[src/rtl/nibble_serial_sub.sv]
// nibble_serial_sub: multi-cycle WIDTH-bit subtractor, D = A - B - Bin.
// One 4-bit lookahead slice is reused for every nibble, LSB nibble first.
// Subtraction is done as A + ~B + ~borrow, with the borrow held in a flop
// between nibbles. WIDTH must be a multiple of 4 and at least 4.

// fastcarry_4: 4-bit carry-lookahead adder slice.
module fastcarry_4 (
    input  logic [3:0] a,
    input  logic [3:0] b,
    input  logic       cin,
    output logic [3:0] s,
    output logic       cout
);

    logic [3:0] g;
    logic [3:0] p;
    logic [4:1] c;

    // Generate/propagate terms and flattened lookahead carries.
    always_comb begin
        g    = a & b;
        p    = a ^ b;
        c[1] = g[0] | (p[0] & cin);
        c[2] = g[1] | (p[1] & g[0]) | (p[1] & p[0] & cin);
        c[3] = g[2] | (p[2] & g[1]) | (p[2] & p[1] & g[0])
             | (p[2] & p[1] & p[0] & cin);
        c[4] = g[3] | (p[3] & g[2]) | (p[3] & p[2] & g[1])
             | (p[3] & p[2] & p[1] & g[0])
             | (p[3] & p[2] & p[1] & p[0] & cin);
        s    = p ^ {c[3], c[2], c[1], cin};
        cout = c[4];
    end

endmodule

// State table
//   state   | meaning
//   IDLE    | waiting for start; result registers hold last result
//   RUN     | one nibble per edge, NIB edges total
//   DONE    | one-cycle done pulse; start accepted back-to-back
module nibble_serial_sub #(
    parameter int WIDTH = 16
) (
    input  logic             clk,
    input  logic             rst,
    input  logic             start,
    input  logic [WIDTH-1:0] A,
    input  logic [WIDTH-1:0] B,
    input  logic             Bin,
    output logic             ready,
    output logic             busy,
    output logic             done,
    output logic [WIDTH-1:0] D,
    output logic             Bout,
    output logic             V,
    output logic             Z
);

    localparam int NIB = WIDTH / 4;
    localparam int CW  = (NIB > 1) ? $clog2(NIB) : 1;

    typedef enum logic [1:0] {
        ST_IDLE = 2'd0,
        ST_RUN  = 2'd1,
        ST_DONE = 2'd2
    } state_t;

    state_t           state_q, state_d;
    logic [CW-1:0]    cnt_q, cnt_d;
    logic [WIDTH-1:0] a_q, a_d;
    logic [WIDTH-1:0] b_q, b_d;
    logic             borrow_q, borrow_d;
    logic [WIDTH-1:0] d_q, d_d;
    logic             bout_q, bout_d;
    logic             v_q, v_d;
    logic             z_q, z_d;
    logic             ready_q, ready_d;
    logic             busy_q, busy_d;
    logic             done_q, done_d;

    logic [3:0]       nib_s;
    logic             nib_c;
    logic [WIDTH+3:0] d_cat;
    logic [WIDTH-1:0] d_shift;
    logic             last_nib;

    // Operand shadows shift right each RUN edge, so the current nibble is
    // always in bits [3:0]; on the last nibble bit 3 is the operand sign.
    fastcarry_4 u_fc (
        .a    (a_q[3:0]),
        .b    (~b_q[3:0]),
        .cin  (~borrow_q),
        .s    (nib_s),
        .cout (nib_c)
    );

    // Result enters at the top and shifts down; after NIB edges nibble 0
    // sits in D[3:0].
    always_comb begin
        d_cat    = {nib_s, d_q};
        d_shift  = d_cat[WIDTH+3:4];
        last_nib = (cnt_q == CW'(NIB - 1));
    end

    // Next-state and datapath: accept in IDLE/DONE, one nibble per RUN edge.
    always_comb begin
        state_d  = state_q;
        cnt_d    = cnt_q;
        a_d      = a_q;
        b_d      = b_q;
        borrow_d = borrow_q;
        d_d      = d_q;
        bout_d   = bout_q;
        v_d      = v_q;
        z_d      = z_q;

        case (state_q)
            ST_IDLE, ST_DONE: begin
                if (start) begin
                    a_d      = A;
                    b_d      = B;
                    borrow_d = Bin;
                    cnt_d    = '0;
                    d_d      = '0;
                    state_d  = ST_RUN;
                end else begin
                    state_d  = ST_IDLE;
                end
            end
            ST_RUN: begin
                d_d      = d_shift;
                a_d      = a_q >> 4;
                b_d      = b_q >> 4;
                borrow_d = ~nib_c;
                cnt_d    = cnt_q + CW'(1);
                if (last_nib) begin
                    cnt_d   = '0;
                    state_d = ST_DONE;
                    bout_d  = ~nib_c;
                    v_d     = (a_q[3] != b_q[3]) && (nib_s[3] != a_q[3]);
                    z_d     = (d_shift == '0);
                end
            end
            default: begin
                state_d = ST_IDLE;
            end
        endcase

        ready_d = (state_d != ST_RUN);
        busy_d  = (state_d == ST_RUN);
        done_d  = (state_d == ST_DONE);
    end

    // All state and outputs registered; synchronous reset wins over start.
    always_ff @(posedge clk) begin
        if (rst) begin
            state_q  <= ST_IDLE;
            cnt_q    <= '0;
            a_q      <= '0;
            b_q      <= '0;
            borrow_q <= 1'b0;
            d_q      <= '0;
            bout_q   <= 1'b0;
            v_q      <= 1'b0;
            z_q      <= 1'b0;
            ready_q  <= 1'b1;
            busy_q   <= 1'b0;
            done_q   <= 1'b0;
        end else begin
            state_q  <= state_d;
            cnt_q    <= cnt_d;
            a_q      <= a_d;
            b_q      <= b_d;
            borrow_q <= borrow_d;
            d_q      <= d_d;
            bout_q   <= bout_d;
            v_q      <= v_d;
            z_q      <= z_d;
            ready_q  <= ready_d;
            busy_q   <= busy_d;
            done_q   <= done_d;
        end
    end

    assign ready = ready_q;
    assign busy  = busy_q;
    assign done  = done_q;
    assign D     = d_q;
    assign Bout  = bout_q;
    assign V     = v_q;
    assign Z     = z_q;

endmodule

[config.mk]
export PLATFORM = ihp-sg13g2
export DESIGN_NAME = nibble_serial_sub
export DESIGN_NICKNAME = d
export VERILOG_FILES = /design/src/rtl/nibble_serial_sub.sv
export SDC_FILE = /design/constraint.sdc
export NUM_CORES = 1
export LEC_CHECK = 0
export BUFFER_PORTS_ARGS = -buffer_cell sg13g2_buf_2
export CORE_ASPECT_RATIO = 0.7
export CORE_UTILIZATION = 56
export CTS_BUF_LIST = sg13g2_buf_8
export DETAILED_ROUTE_END_ITERATION = 7
export PLACE_DENSITY = 0.89
export SYNTH_ARGS = -nofsm -noshare
export SYNTH_HDL_FRONTEND = slang
export SYNTH_HIERARCHICAL = 1
export SYNTH_SLANG_ARGS = --single-unit
[constraint.sdc]
create_clock -name clk -period 1.8 [get_ports clk]
set_clock_uncertainty 0.05 [all_clocks]
set_input_delay 0.27 -clock clk [delete_from_list [all_inputs] [get_ports clk]]
set_output_delay 0.27 -clock clk [all_outputs]
set_load 0.005 [all_outputs]
==> metrics.txt, run 1 <==
crit share post-route 90.5%; top cells by count, synth nor2_1, dfrbpq_1, nor3_1; post-cts resize count 0; first-pass GRT wire length 16.1 mm; placement row count 20; post-synthesis xor/xnor area fraction 2.56%; critical path peak fanout 5; layout net count 464; routed vias 2,398; worst reg-to-reg path cell count 10; initial core utilization 59.3%; vias in the first global route 2,470; Metal2 WL 5.50 mm; RSZ-0062 raised after global routing false; failing checks fanout limit; simple logic cell fraction of the synthesized area 20.4%; Metal3 WL 4.30 mm; HPWL after detailed placement 7.69 mm; syn_area_per_cell 17.9 um2; Hold Violations, Final 0; post-synthesis mux area share 8.54%; die width 149 um; largest family of logic cells by synthesized area simple AND/OR/NAND/NOR gates; worst setup margin 0.170 ns; status complete, but fails checks; Iter 0 DRT Violations 176; Clock Path Buffers 2; TritonCTS Buffers 17; CTS tree done; part of the Yosys area used for sequential elements 54.8%; Compound-Gate Fraction of Synth Area 7.60%; most used cell, CP o21ai_1; GR Util Metal2 22.5%; nature of the critical path startpoint register; post-synth top area share 54.8%; wire length on Metal4 374 um; P&R area growth vs syn 26.0%; grt peak-use layer Metal2; final setup fails 0; #FFs+latches synth 57; max-fanout violation count 1; Post-Route WL 10.2 mm; Yosys cell types 25; area of the core 0.00860 mm2; largest net degree at the start of global routing 17; cts hold-fix bufs 0; setup TNS 0 ns; GRT Metal4 Usage 0.252%; clk root buf buf_8; Levels on crit path 10; H-tree levels 4; top post-synthesis cells by area dfrbpq_1, nor2_1, mux2_1; Synth Flop Type dfrbpq_1; Total GRT Usage 8.54%; grt total ovfl 0; port bufs 57; gp weighted congestion 0.470; Worst EP arrival 1.68 ns; crit path kind reg -> reg; CP Capture Type register; # DRC 0; delay-heaviest family, CP simple AND/OR/NAND/NOR gates; Syn Inst Count 285; power per cell area 509 mW/mm2; worst-margin pin slew 0.269 ns; cell chain of the critical path inv_1, o21ai_1, a21oi_2, o21ai_1, nand2_1, xnor2_1, nor4_1, nand4_1, nor3_1, nand2b_1; Vias/cell 5.54; Fillers 381; fraction of layout cells with a size suffix above 1 18.0%; fin crit period 1.63 ns; Diodes inserted 0; tap cell count 0; most numerous cell in the Yosys netlist nor2_1; Max Clock Freq 0.614 GHz; worst slack at placement 0.290 ns; maxcap violations 0; CP bufs+invs 1; yosys warns 4; leak pwr 175 nW; maximum vdd drop 4890 uV; Slew Limit Fails 0; clk slew on worst S/H paths 0.03 ns; leading area contributor after synthesis dfrbpq_1; Post-DRT Antenna Nets 0; die area 0.0171 mm2; Post-Syn Area 0.00510 mm2; slowest stage delay, CP 0.18 ns; Worst Hold Path Cells 2; Min-Delay Path Class in -> reg; routed length per instance 23.5 um; slack of the worst reg-to-reg path 0.17 ns; Post-CTS Setup Bufs 0; IO Pins 58; clock sink count 57; Critical-path top delay cell dfrbpq_1; drt first pass iters 4; Skew-Pair Late Insertion Delay 0.22 ns; worst slew margin relative to its limit 89.3%; Vert. Die Dim 115 um; Metal3 usage 12.7%; initial antenna violation count 0; Critical Path RT 1.85 ns
==> logic make-up (layout without fill, tap and decap cells) <==
logic type / Yosys count / count (layout)
AOI/OAI and AO/OA: 36 / 36
xor gates and xnor gates: 9 / 9
buffers and inverters: 27 / 119
DFF: 57 / 57
muxes: 24 / 24
other: 1 / 57
and+or+nand+nor: 131 / 131
==> per-layer routing <==
metal | up-vias | share of wire (%)
Metal5 | - | 0
Metal2 | 1082 | 54
Metal1 | 1261 | -
Metal4 | 0 | 3.7
Metal3 | 55 | 42
==> placed cells by master (no fill, tap or decap) <==
| master | instances |
|---|---|
| nor2_1 | 81 |
| buf_2 | 59 |
| dfrbpq_1 | 57 |
| tiehi | 57 |
| buf_1 | 30 |
| nor3_1 | 27 |
| a22oi_1 | 25 |
| mux2_1 | 24 |
| buf_8 | 17 |
| inv_1 | 13 |
| nand2_1 | 8 |
| xnor2_1 | 8 |
| a21oi_1 | 4 |
| nor4_1 | 4 |
| o21ai_1 | 4 |
| nor2b_1 | 3 |
| or2_1 | 3 |
| nand2b_1 | 2 |
| a221oi_1 | 2 |
| nor2_2 | 1 |
| xor2_1 | 1 |
| nand4_1 | 1 |
| nand3b_1 | 1 |
| a21oi_2 | 1 |
==> stage by stage <==
stage / hold WS (ns) / total power [mW] / util, % / instances / area (um2)
5_1_grt: 0.163 / 3.39 / 74.7 / 433 / 6430
3_3_place_gp: 0.240 / 2.18 / 69.6 / 409 / 5990
3_5_place_dp: 0.241 / 2.20 / 69.6 / 409 / 5990
4_1_cts: 0.159 / 3.28 / 74.7 / 433 / 6430
6_report: 0.167 / 3.27 / 74.7 / 433 / 6430
2_1_floorplan: 0.232 / 2.11 / - / 341 / 5500
==> area by class of cell <==
class,count,area (um2),area share (%)
clock buffer,17,401,6.24
clock inverter,7,38.1,0.593
inverter,6,32.7,0.508
multi-input combinational,200,2000,31.1
sequential,57,2790,43.5
tie,57,414,6.44
timing repair buffer,89,753,11.7
==> state kept, by name, summed over array words and instances, names as in the netlist <==
register,flops
state_q,1
Z,1
b_q,16
a_q,16
Bout,1
V,1
borrow_q,1
ready,1
D,16
cnt_q,2
busy,1
==> path summary, 6_finish.rpt <==
| kind | start | endpoint |
|---|---|---|
| worst min-delay path | rst | b_q[12]$_SDFFE_PP0P_ |
| worst max-delay path | b_q[0]$_SDFFE_PP0P_ | Z$_SDFFE_PP0P_ |
| worst min register to register | Bout$_SDFFE_PP0P_ | Bout$_SDFFE_PP0P_ |
| worst max register to register | b_q[0]$_SDFFE_PP0P_ | Z$_SDFFE_PP0P_ |
==> report_power, final <==
group | switching (mW) | internal [mW]
sequential | 0.0364 | 1.82
clock | 0.376 | 0.696
combinational | 0.196 | 0.151
Power figures use the tool's default switching activity.
==> run 2, diff against run 1 <==
Settings changed: BUFFER_PORTS_ARGS -buffer_cell sg13g2_buf_2 to -buffer_cell sg13g2_buf_4, SETUP_SLACK_MARGIN set to 0.2.
==> metrics.txt, run 2 (synthesized netlist as in run 1, its figures left out) <==
worst slack at placement 0.190 ns (-0.100 ns); Clock Path Buffers 2 (unchanged); Post-DRT Antenna Nets 0 (unchanged); Hold Violations, Final 0 (unchanged); wire length on Metal4 644 um (+72%); max-fanout violation count 1 (unchanged); HPWL after detailed placement 8.02 mm (+4.3%); Hold Slack 0.157 ns (-0.0104 ns); H-tree levels 4 (unchanged); setup TNS 0 ns (unchanged); IO Pins 58 (unchanged); placement row count 20 (unchanged); grt total ovfl 0 (unchanged); Worst EP arrival 1.66 ns (-0.02 ns); maximum vdd drop 3460 uV (-29%); most frequent cells in the layout nor2_1, tiehi, buf_4; first-pass GRT wire length 16.3 mm (+1.2%); final setup fails 0 (unchanged); Metal3 WL 4.38 mm (+2.1%); cell chain of the critical path inv_4, o21ai_1, a21oi_2, buf_2, nand2_1, nand2_1, xnor2_1, nor4_2, nand4_1, nor3_2, nand2b_1; Diodes inserted 0 (unchanged); fraction of layout cells with a size suffix above 1 19.2% (+1.2 points); power per cell area 484 mW/mm2 (-4.8%); Iter 0 DRT Violations 148 (-16%); leak pwr 163 nW (-6.6%); # DRC 0 (unchanged); tap cell count 0 (unchanged); Metal2 WL 5.51 mm (+0.15%); CP Capture Type register; Critical Path RT 1.85 ns (about the same); Post-Route WL 10.6 mm (+4.2%); failing checks fanout limit; routed vias 2,455 (+2.4%); crit path kind reg -> reg; worst-margin pin slew 0.276 ns (+0.00658 ns); Vert. Die Dim 115 um (unchanged); nature of the critical path startpoint register; RSZ-0062 raised after global routing true; TritonCTS Buffers 17 (unchanged); clock sink count 57 (unchanged); critical path peak fanout 4 (-1); Slew Limit Fails 0 (unchanged); crit share post-route 89.5% (-1.0 points); area of the core 0.00860 mm2 (unchanged); Register Area 0.00280 mm2 (+0.13%); fin crit period 1.61 ns (-0.0179 ns); Vias/cell 5.55 (+0.29%); CTS tree done; multi-input logic area 0.00201 mm2 (+0.91%); worst slew margin relative to its limit 89.0% (-0.26 points); worst setup margin 0.188 ns (+0.0179 ns); maxcap violations 0 (unchanged); die area 0.0171 mm2 (unchanged); routed length per instance 24.0 um (+2.1%); die width 149 um (unchanged); clk slew on worst S/H paths 0.03 ns (about the same); Critical-path top delay cell dfrbpq_2; slowest stage delay, CP 0.20 ns (+0.02 ns); Fillers 336 (-12%); gp weighted congestion 0.472 (+0.47%); Skew-Pair Late Insertion Delay 0.22 ns (about the same); P&R area growth vs syn 34.1%; most common cell after layout, fill and taps aside nor2_1; Max Clock Freq 0.620 GHz (+1.1%); clk root buf buf_8; initial core utilization 59.3% (unchanged); status complete, but fails checks; most used cell, CP nand2_1; Total GRT Usage 8.82% (+0.29 points); port bufs 57 (unchanged); vias in the first global route 2,440 (-1.2%); layout net count 473 (+1.9%); Min-Delay Path Class in -> reg; initial antenna violation count 0 (unchanged); drt first pass iters 4 (unchanged); largest net degree at the start of global routing 17 (unchanged)
-- run 2: final cells by class --
type                            count  area share [%]
Sequential cell                    57            40.9
Timing Repair Buffer               98            16.5
Clock inverter                      7           0.557
Clock buffer                       17            5.87
Multi-Input combinational cell    200            29.5
Inverter                            6           0.637
Tie cell                           57            6.05
-- run 2: power breakdown --
group          switching [mW]  internal, mW  total (mW)
registers              0.0407          1.82        1.86
clock network           0.363         0.696        1.06
logic                   0.207         0.187       0.394
total                   0.611          2.70        3.31
-- run 2: repair_timing --
| action | 4_1_cts | 5_1_grt |
|---|---|---|
| pin swaps | 3 | 7 |
| resized for setup | 0 | 9 |
| setup buffers | 4 | 7 |
| endpoints found under the setup margin | 1 | 1 |
| hold buffers | 0 | 0 |
-- run 2: worst paths after layout --
| path | startpoint | end | slack (ns) | cells past startpoint |
|---|---|---|---|---|
| worst max-delay path | b_q[0]$_SDFFE_PP0P_ | Z$_SDFFE_PP0P_ | 0.19 | 11 |
| worst min-delay path | rst | b_q[14]$_SDFFE_PP0P_ | 0.16 | 2 |
| worst max register to register | b_q[0]$_SDFFE_PP0P_ | Z$_SDFFE_PP0P_ | 0.19 | 11 |
| worst min register to register | a_q[15]$_SDFFE_PP0P_ | a_q[15]$_SDFFE_PP0P_ | 0.25 | 2 |
-- run 2: metrics by stage --
stage / power (mW) / std cells / area, um2 / utilization [%]
2_1_floorplan: 2.11 / 341 / 5500 / -
3_3_place_gp: 2.21 / 407 / 6280 / 73.1
3_5_place_dp: 2.22 / 407 / 6280 / 73.1
4_1_cts: 3.29 / 435 / 6750 / 78.5
5_1_grt: 3.43 / 442 / 6840 / 79.5
6_report: 3.31 / 442 / 6840 / 79.5
-- run 2: worst max-delay path: cells and delay by family, from the launching register on --
family / cells / cell delay (ns)
compound gates: 2 / 0.28
flops: 1 / 0.20
buf+inv: 2 / 0.14
simple gates: 6 / 0.67
xor+xnor: 1 / 0.15
-- run 2: layer usage --
metal	GRT usage (%)	vias to the layer above	share of wire [%]
Metal1	-	1275	-
Metal2	23.0	1065	52
Metal3	13.3	110	41
Metal4	0.279	5	6.1
Metal5	0	-	0.58
==> run 3, diff against run 2 <==
Settings changed: CTS_BUF_LIST sg13g2_buf_8 to sg13g2_buf_2, PLACE_DENSITY 0.89 to 0.9, SYNTH_HIERARCHICAL 1 to unset.
==> metrics.txt, run 3 <==
status complete, but fails checks; failing checks fanout limit; initial core utilization 58.8% (-0.52 points); die width 148 um (-0.66%); gp weighted congestion 0.509 (+7.7%); setup TNS 0 ns (unchanged); Hold Violations, Final 0 (unchanged); Post-Syn Area 0.00501 mm2 (-1.7%); most frequent cells in the layout nor2_1, dfrbpq_1, tiehi, buf_4, buf_1; P&R area growth vs syn 29.2%; clk root buf buf_2; clk slew on worst S/H paths 0.05 ns (+0.02 ns); routed length per instance 24.0 um (about the same); post-cts resize count 0 (unchanged); part of the Yosys area used for sequential elements 55.7% (+0.95 points); part of the power in combinational logic 13.6% (+1.7 points); Vert. Die Dim 114 um (-0.60%); CP Capture Type register; Synth Flop Type dfrbpq_1; drt first pass iters 4 (unchanged); leading area contributor after synthesis dfrbpq_1; Hold Slack 0.0602 ns (-0.0968 ns); top post-synthesis cells by area dfrbpq_1, nor2_1, mux2_1; Clk network pwr share 18.2% (-14 points); cts hold-fix bufs 0 (unchanged); Total GRT Usage 8.78% (-0.042 points); clock sink count 57 (unchanged); top cells by count, synth nor2_1, dfrbpq_1, nor3_1; #FFs+latches synth 57 (unchanged); Diodes inserted 0 (unchanged); Post-DRT Antenna Nets 0 (unchanged); crit path kind reg -> reg; slowest stage delay, CP 0.39 ns (+0.19 ns); placement row count 20 (unchanged); Min-Delay Path Class in -> reg; most numerous cell in the Yosys netlist nor2_1; Slew Limit Fails 0 (unchanged); largest net degree at the start of global routing 17 (unchanged); nature of the critical path startpoint register; cell chain of the critical path nor2b_1, nor2_2, buf_1, buf_1, a22oi_1, nor2_1; post-synth top area share 55.7% (+0.95 points); maximum vdd drop 3540 uV (+2.1%); Iter 0 DRT Violations 128 (-14%); Worst EP arrival 1.63 ns (-0.03 ns); maxcap violations 0 (unchanged); RSZ-0062 raised after global routing false; most used cell, CP buf_1; Yosys cell types 27 (+8.0%); internal power 2.17 mW (-20%); die area 0.0169 mm2 (-1.2%); first-pass GRT wire length 16.2 mm (-0.36%); sequential power share 68.2% (+12 points); IO Pins 58 (unchanged); worst-margin pin slew 0.418 ns (+0.142 ns); Max Clock Freq 0.674 GHz (+8.6%); Critical-path top delay cell nor2b_1; yosys warns 1 (-3); tap cell count 0 (unchanged); crit share post-route 82.4% (-7.1 points); fin crit period 1.48 ns (-0.128 ns); Pwr Total 2.70 mW (-18%); Clock Path Buffers 2 (unchanged); syn_area_per_cell 17.3 um2 (-3.1%); HPWL after detailed placement 8.11 mm (+1.2%); CTS tree done; worst slew margin relative to its limit 83.3% (-5.7 points); most common cell after layout, fill and taps aside nor2_1; grt total ovfl 0 (unchanged); Critical Path RT 1.95 ns (+0.10 ns); Post-CTS Setup Bufs 0 (-4); Syn Inst Count 289 (+1.4%); area of the core 0.00853 mm2 (-0.84%); vias in the first global route 2,487 (+1.9%); fraction of layout cells with a size suffix above 1 18.8% (-0.48 points); leak pwr 164 nW (+0.75%); final setup fails 0 (unchanged); initial antenna violation count 0 (unchanged); TritonCTS Buffers 17 (unchanged); max-fanout violation count 1 (unchanged); Vias/cell 5.61 (+1.0%); Post-Route WL 10.4 mm (-2.3%); Sw Ratio 19.6% (+1.1 points); layout net count 463 (-2.1%); H-tree levels 4 (unchanged); Skew-Pair Late Insertion Delay 0.32 ns (+0.10 ns); critical path peak fanout 8 (+4); port bufs 57 (unchanged); # DRC 0 (unchanged); power per cell area 417 mW/mm2 (-14%); sw power 0.530 mW (-13%); routed vias 2,424 (-1.3%)
run 3: cell types whose count changed after synthesis, moves of 3 or more:
cell      before  now
mux2_1        24   20
nand2b_1       2    5
a21oi_1        4    8
nor3_1        27   24
o21ai_1        4   12
xnor2_1        8    4
nor2_1        81   75
buf_1         10   16
buf_8          6    0
run 3: area by class of cell:
class,instances,area [um2]
Sequential cell,57,2790
Fill cell,385,2050
Multi-Input combinational cell,204,2020
Timing Repair Buffer,83,1020
Tie cell,57,414
Clock buffer,17,154
Inverter,7,39.9
Clock inverter,7,38.1
run 3: path summary, 6_finish.rpt:
check,start,to,slack [ns],cells after the start
max,busy$_SDFF_PP0_,b_q[13]$_SDFFE_PP0P_,0.32,6
min,rst,D[3]$_SDFFE_PP0P_,0.06,2
max reg2reg,busy$_SDFF_PP0_,b_q[13]$_SDFFE_PP0P_,0.32,6
min reg2reg,Z$_SDFFE_PP0P_,Z$_SDFFE_PP0P_,0.25,2
run 3: cell families (layout without fill, tap and decap cells):
kind of cell / count (synthesis) / in the layout / synth area share [%]
flops: 57 / 57 / 55.7
buf+inv: 27 / 114 / 3.84
mux: 21 / 21 / 7.64
simple gates: 129 / 129 / 20.9
other cells: 1 / 57 / 0.145
compound gates: 47 / 47 / 9.76
xor+xnor: 7 / 7 / 2.03
run 3: critical path: cells and delay by family, from the launching register on:
kind            cells  cell delay (ns)
compound gates      1             0.12
buf+inv             2             0.33
flops               1             0.23
simple gates        3             0.64
run 3: stage by stage:
step / instances / worst slack [ns] / cell area [um2] / util (%)
2_1_floorplan: 345 / 0.743 / 5420 / -
5_1_grt: 432 / 0.213 / 6470 / 75.9
6_report: 432 / 0.316 / 6470 / 75.9
4_1_cts: 432 / 0.315 / 6470 / 75.9
3_5_place_dp: 408 / 0.305 / 6280 / 73.7
3_3_place_gp: 408 / 0.415 / 6280 / 73.7
run 3: power groups by stage:
stage	Sequential (mW)	Clock, mW	Combinational, mW
after floorplan	1.85	0	0.239
after global placement	1.86	0	0.344
after detailed placement	1.87	0	0.358
after CTS	1.84	0.498	0.362
after global routing	1.84	0.555	0.404
final	1.84	0.492	0.367
run 3: metal layers:
layer	track usage, %	vias up	routed length [um]	share of wire [%]
Metal2	23.3	1123	5800	56
Metal5	0	-	0	0
Metal3	12.9	48	4280	41
Metal1	-	1253	-	-
Metal4	0.425	0	267	2.6
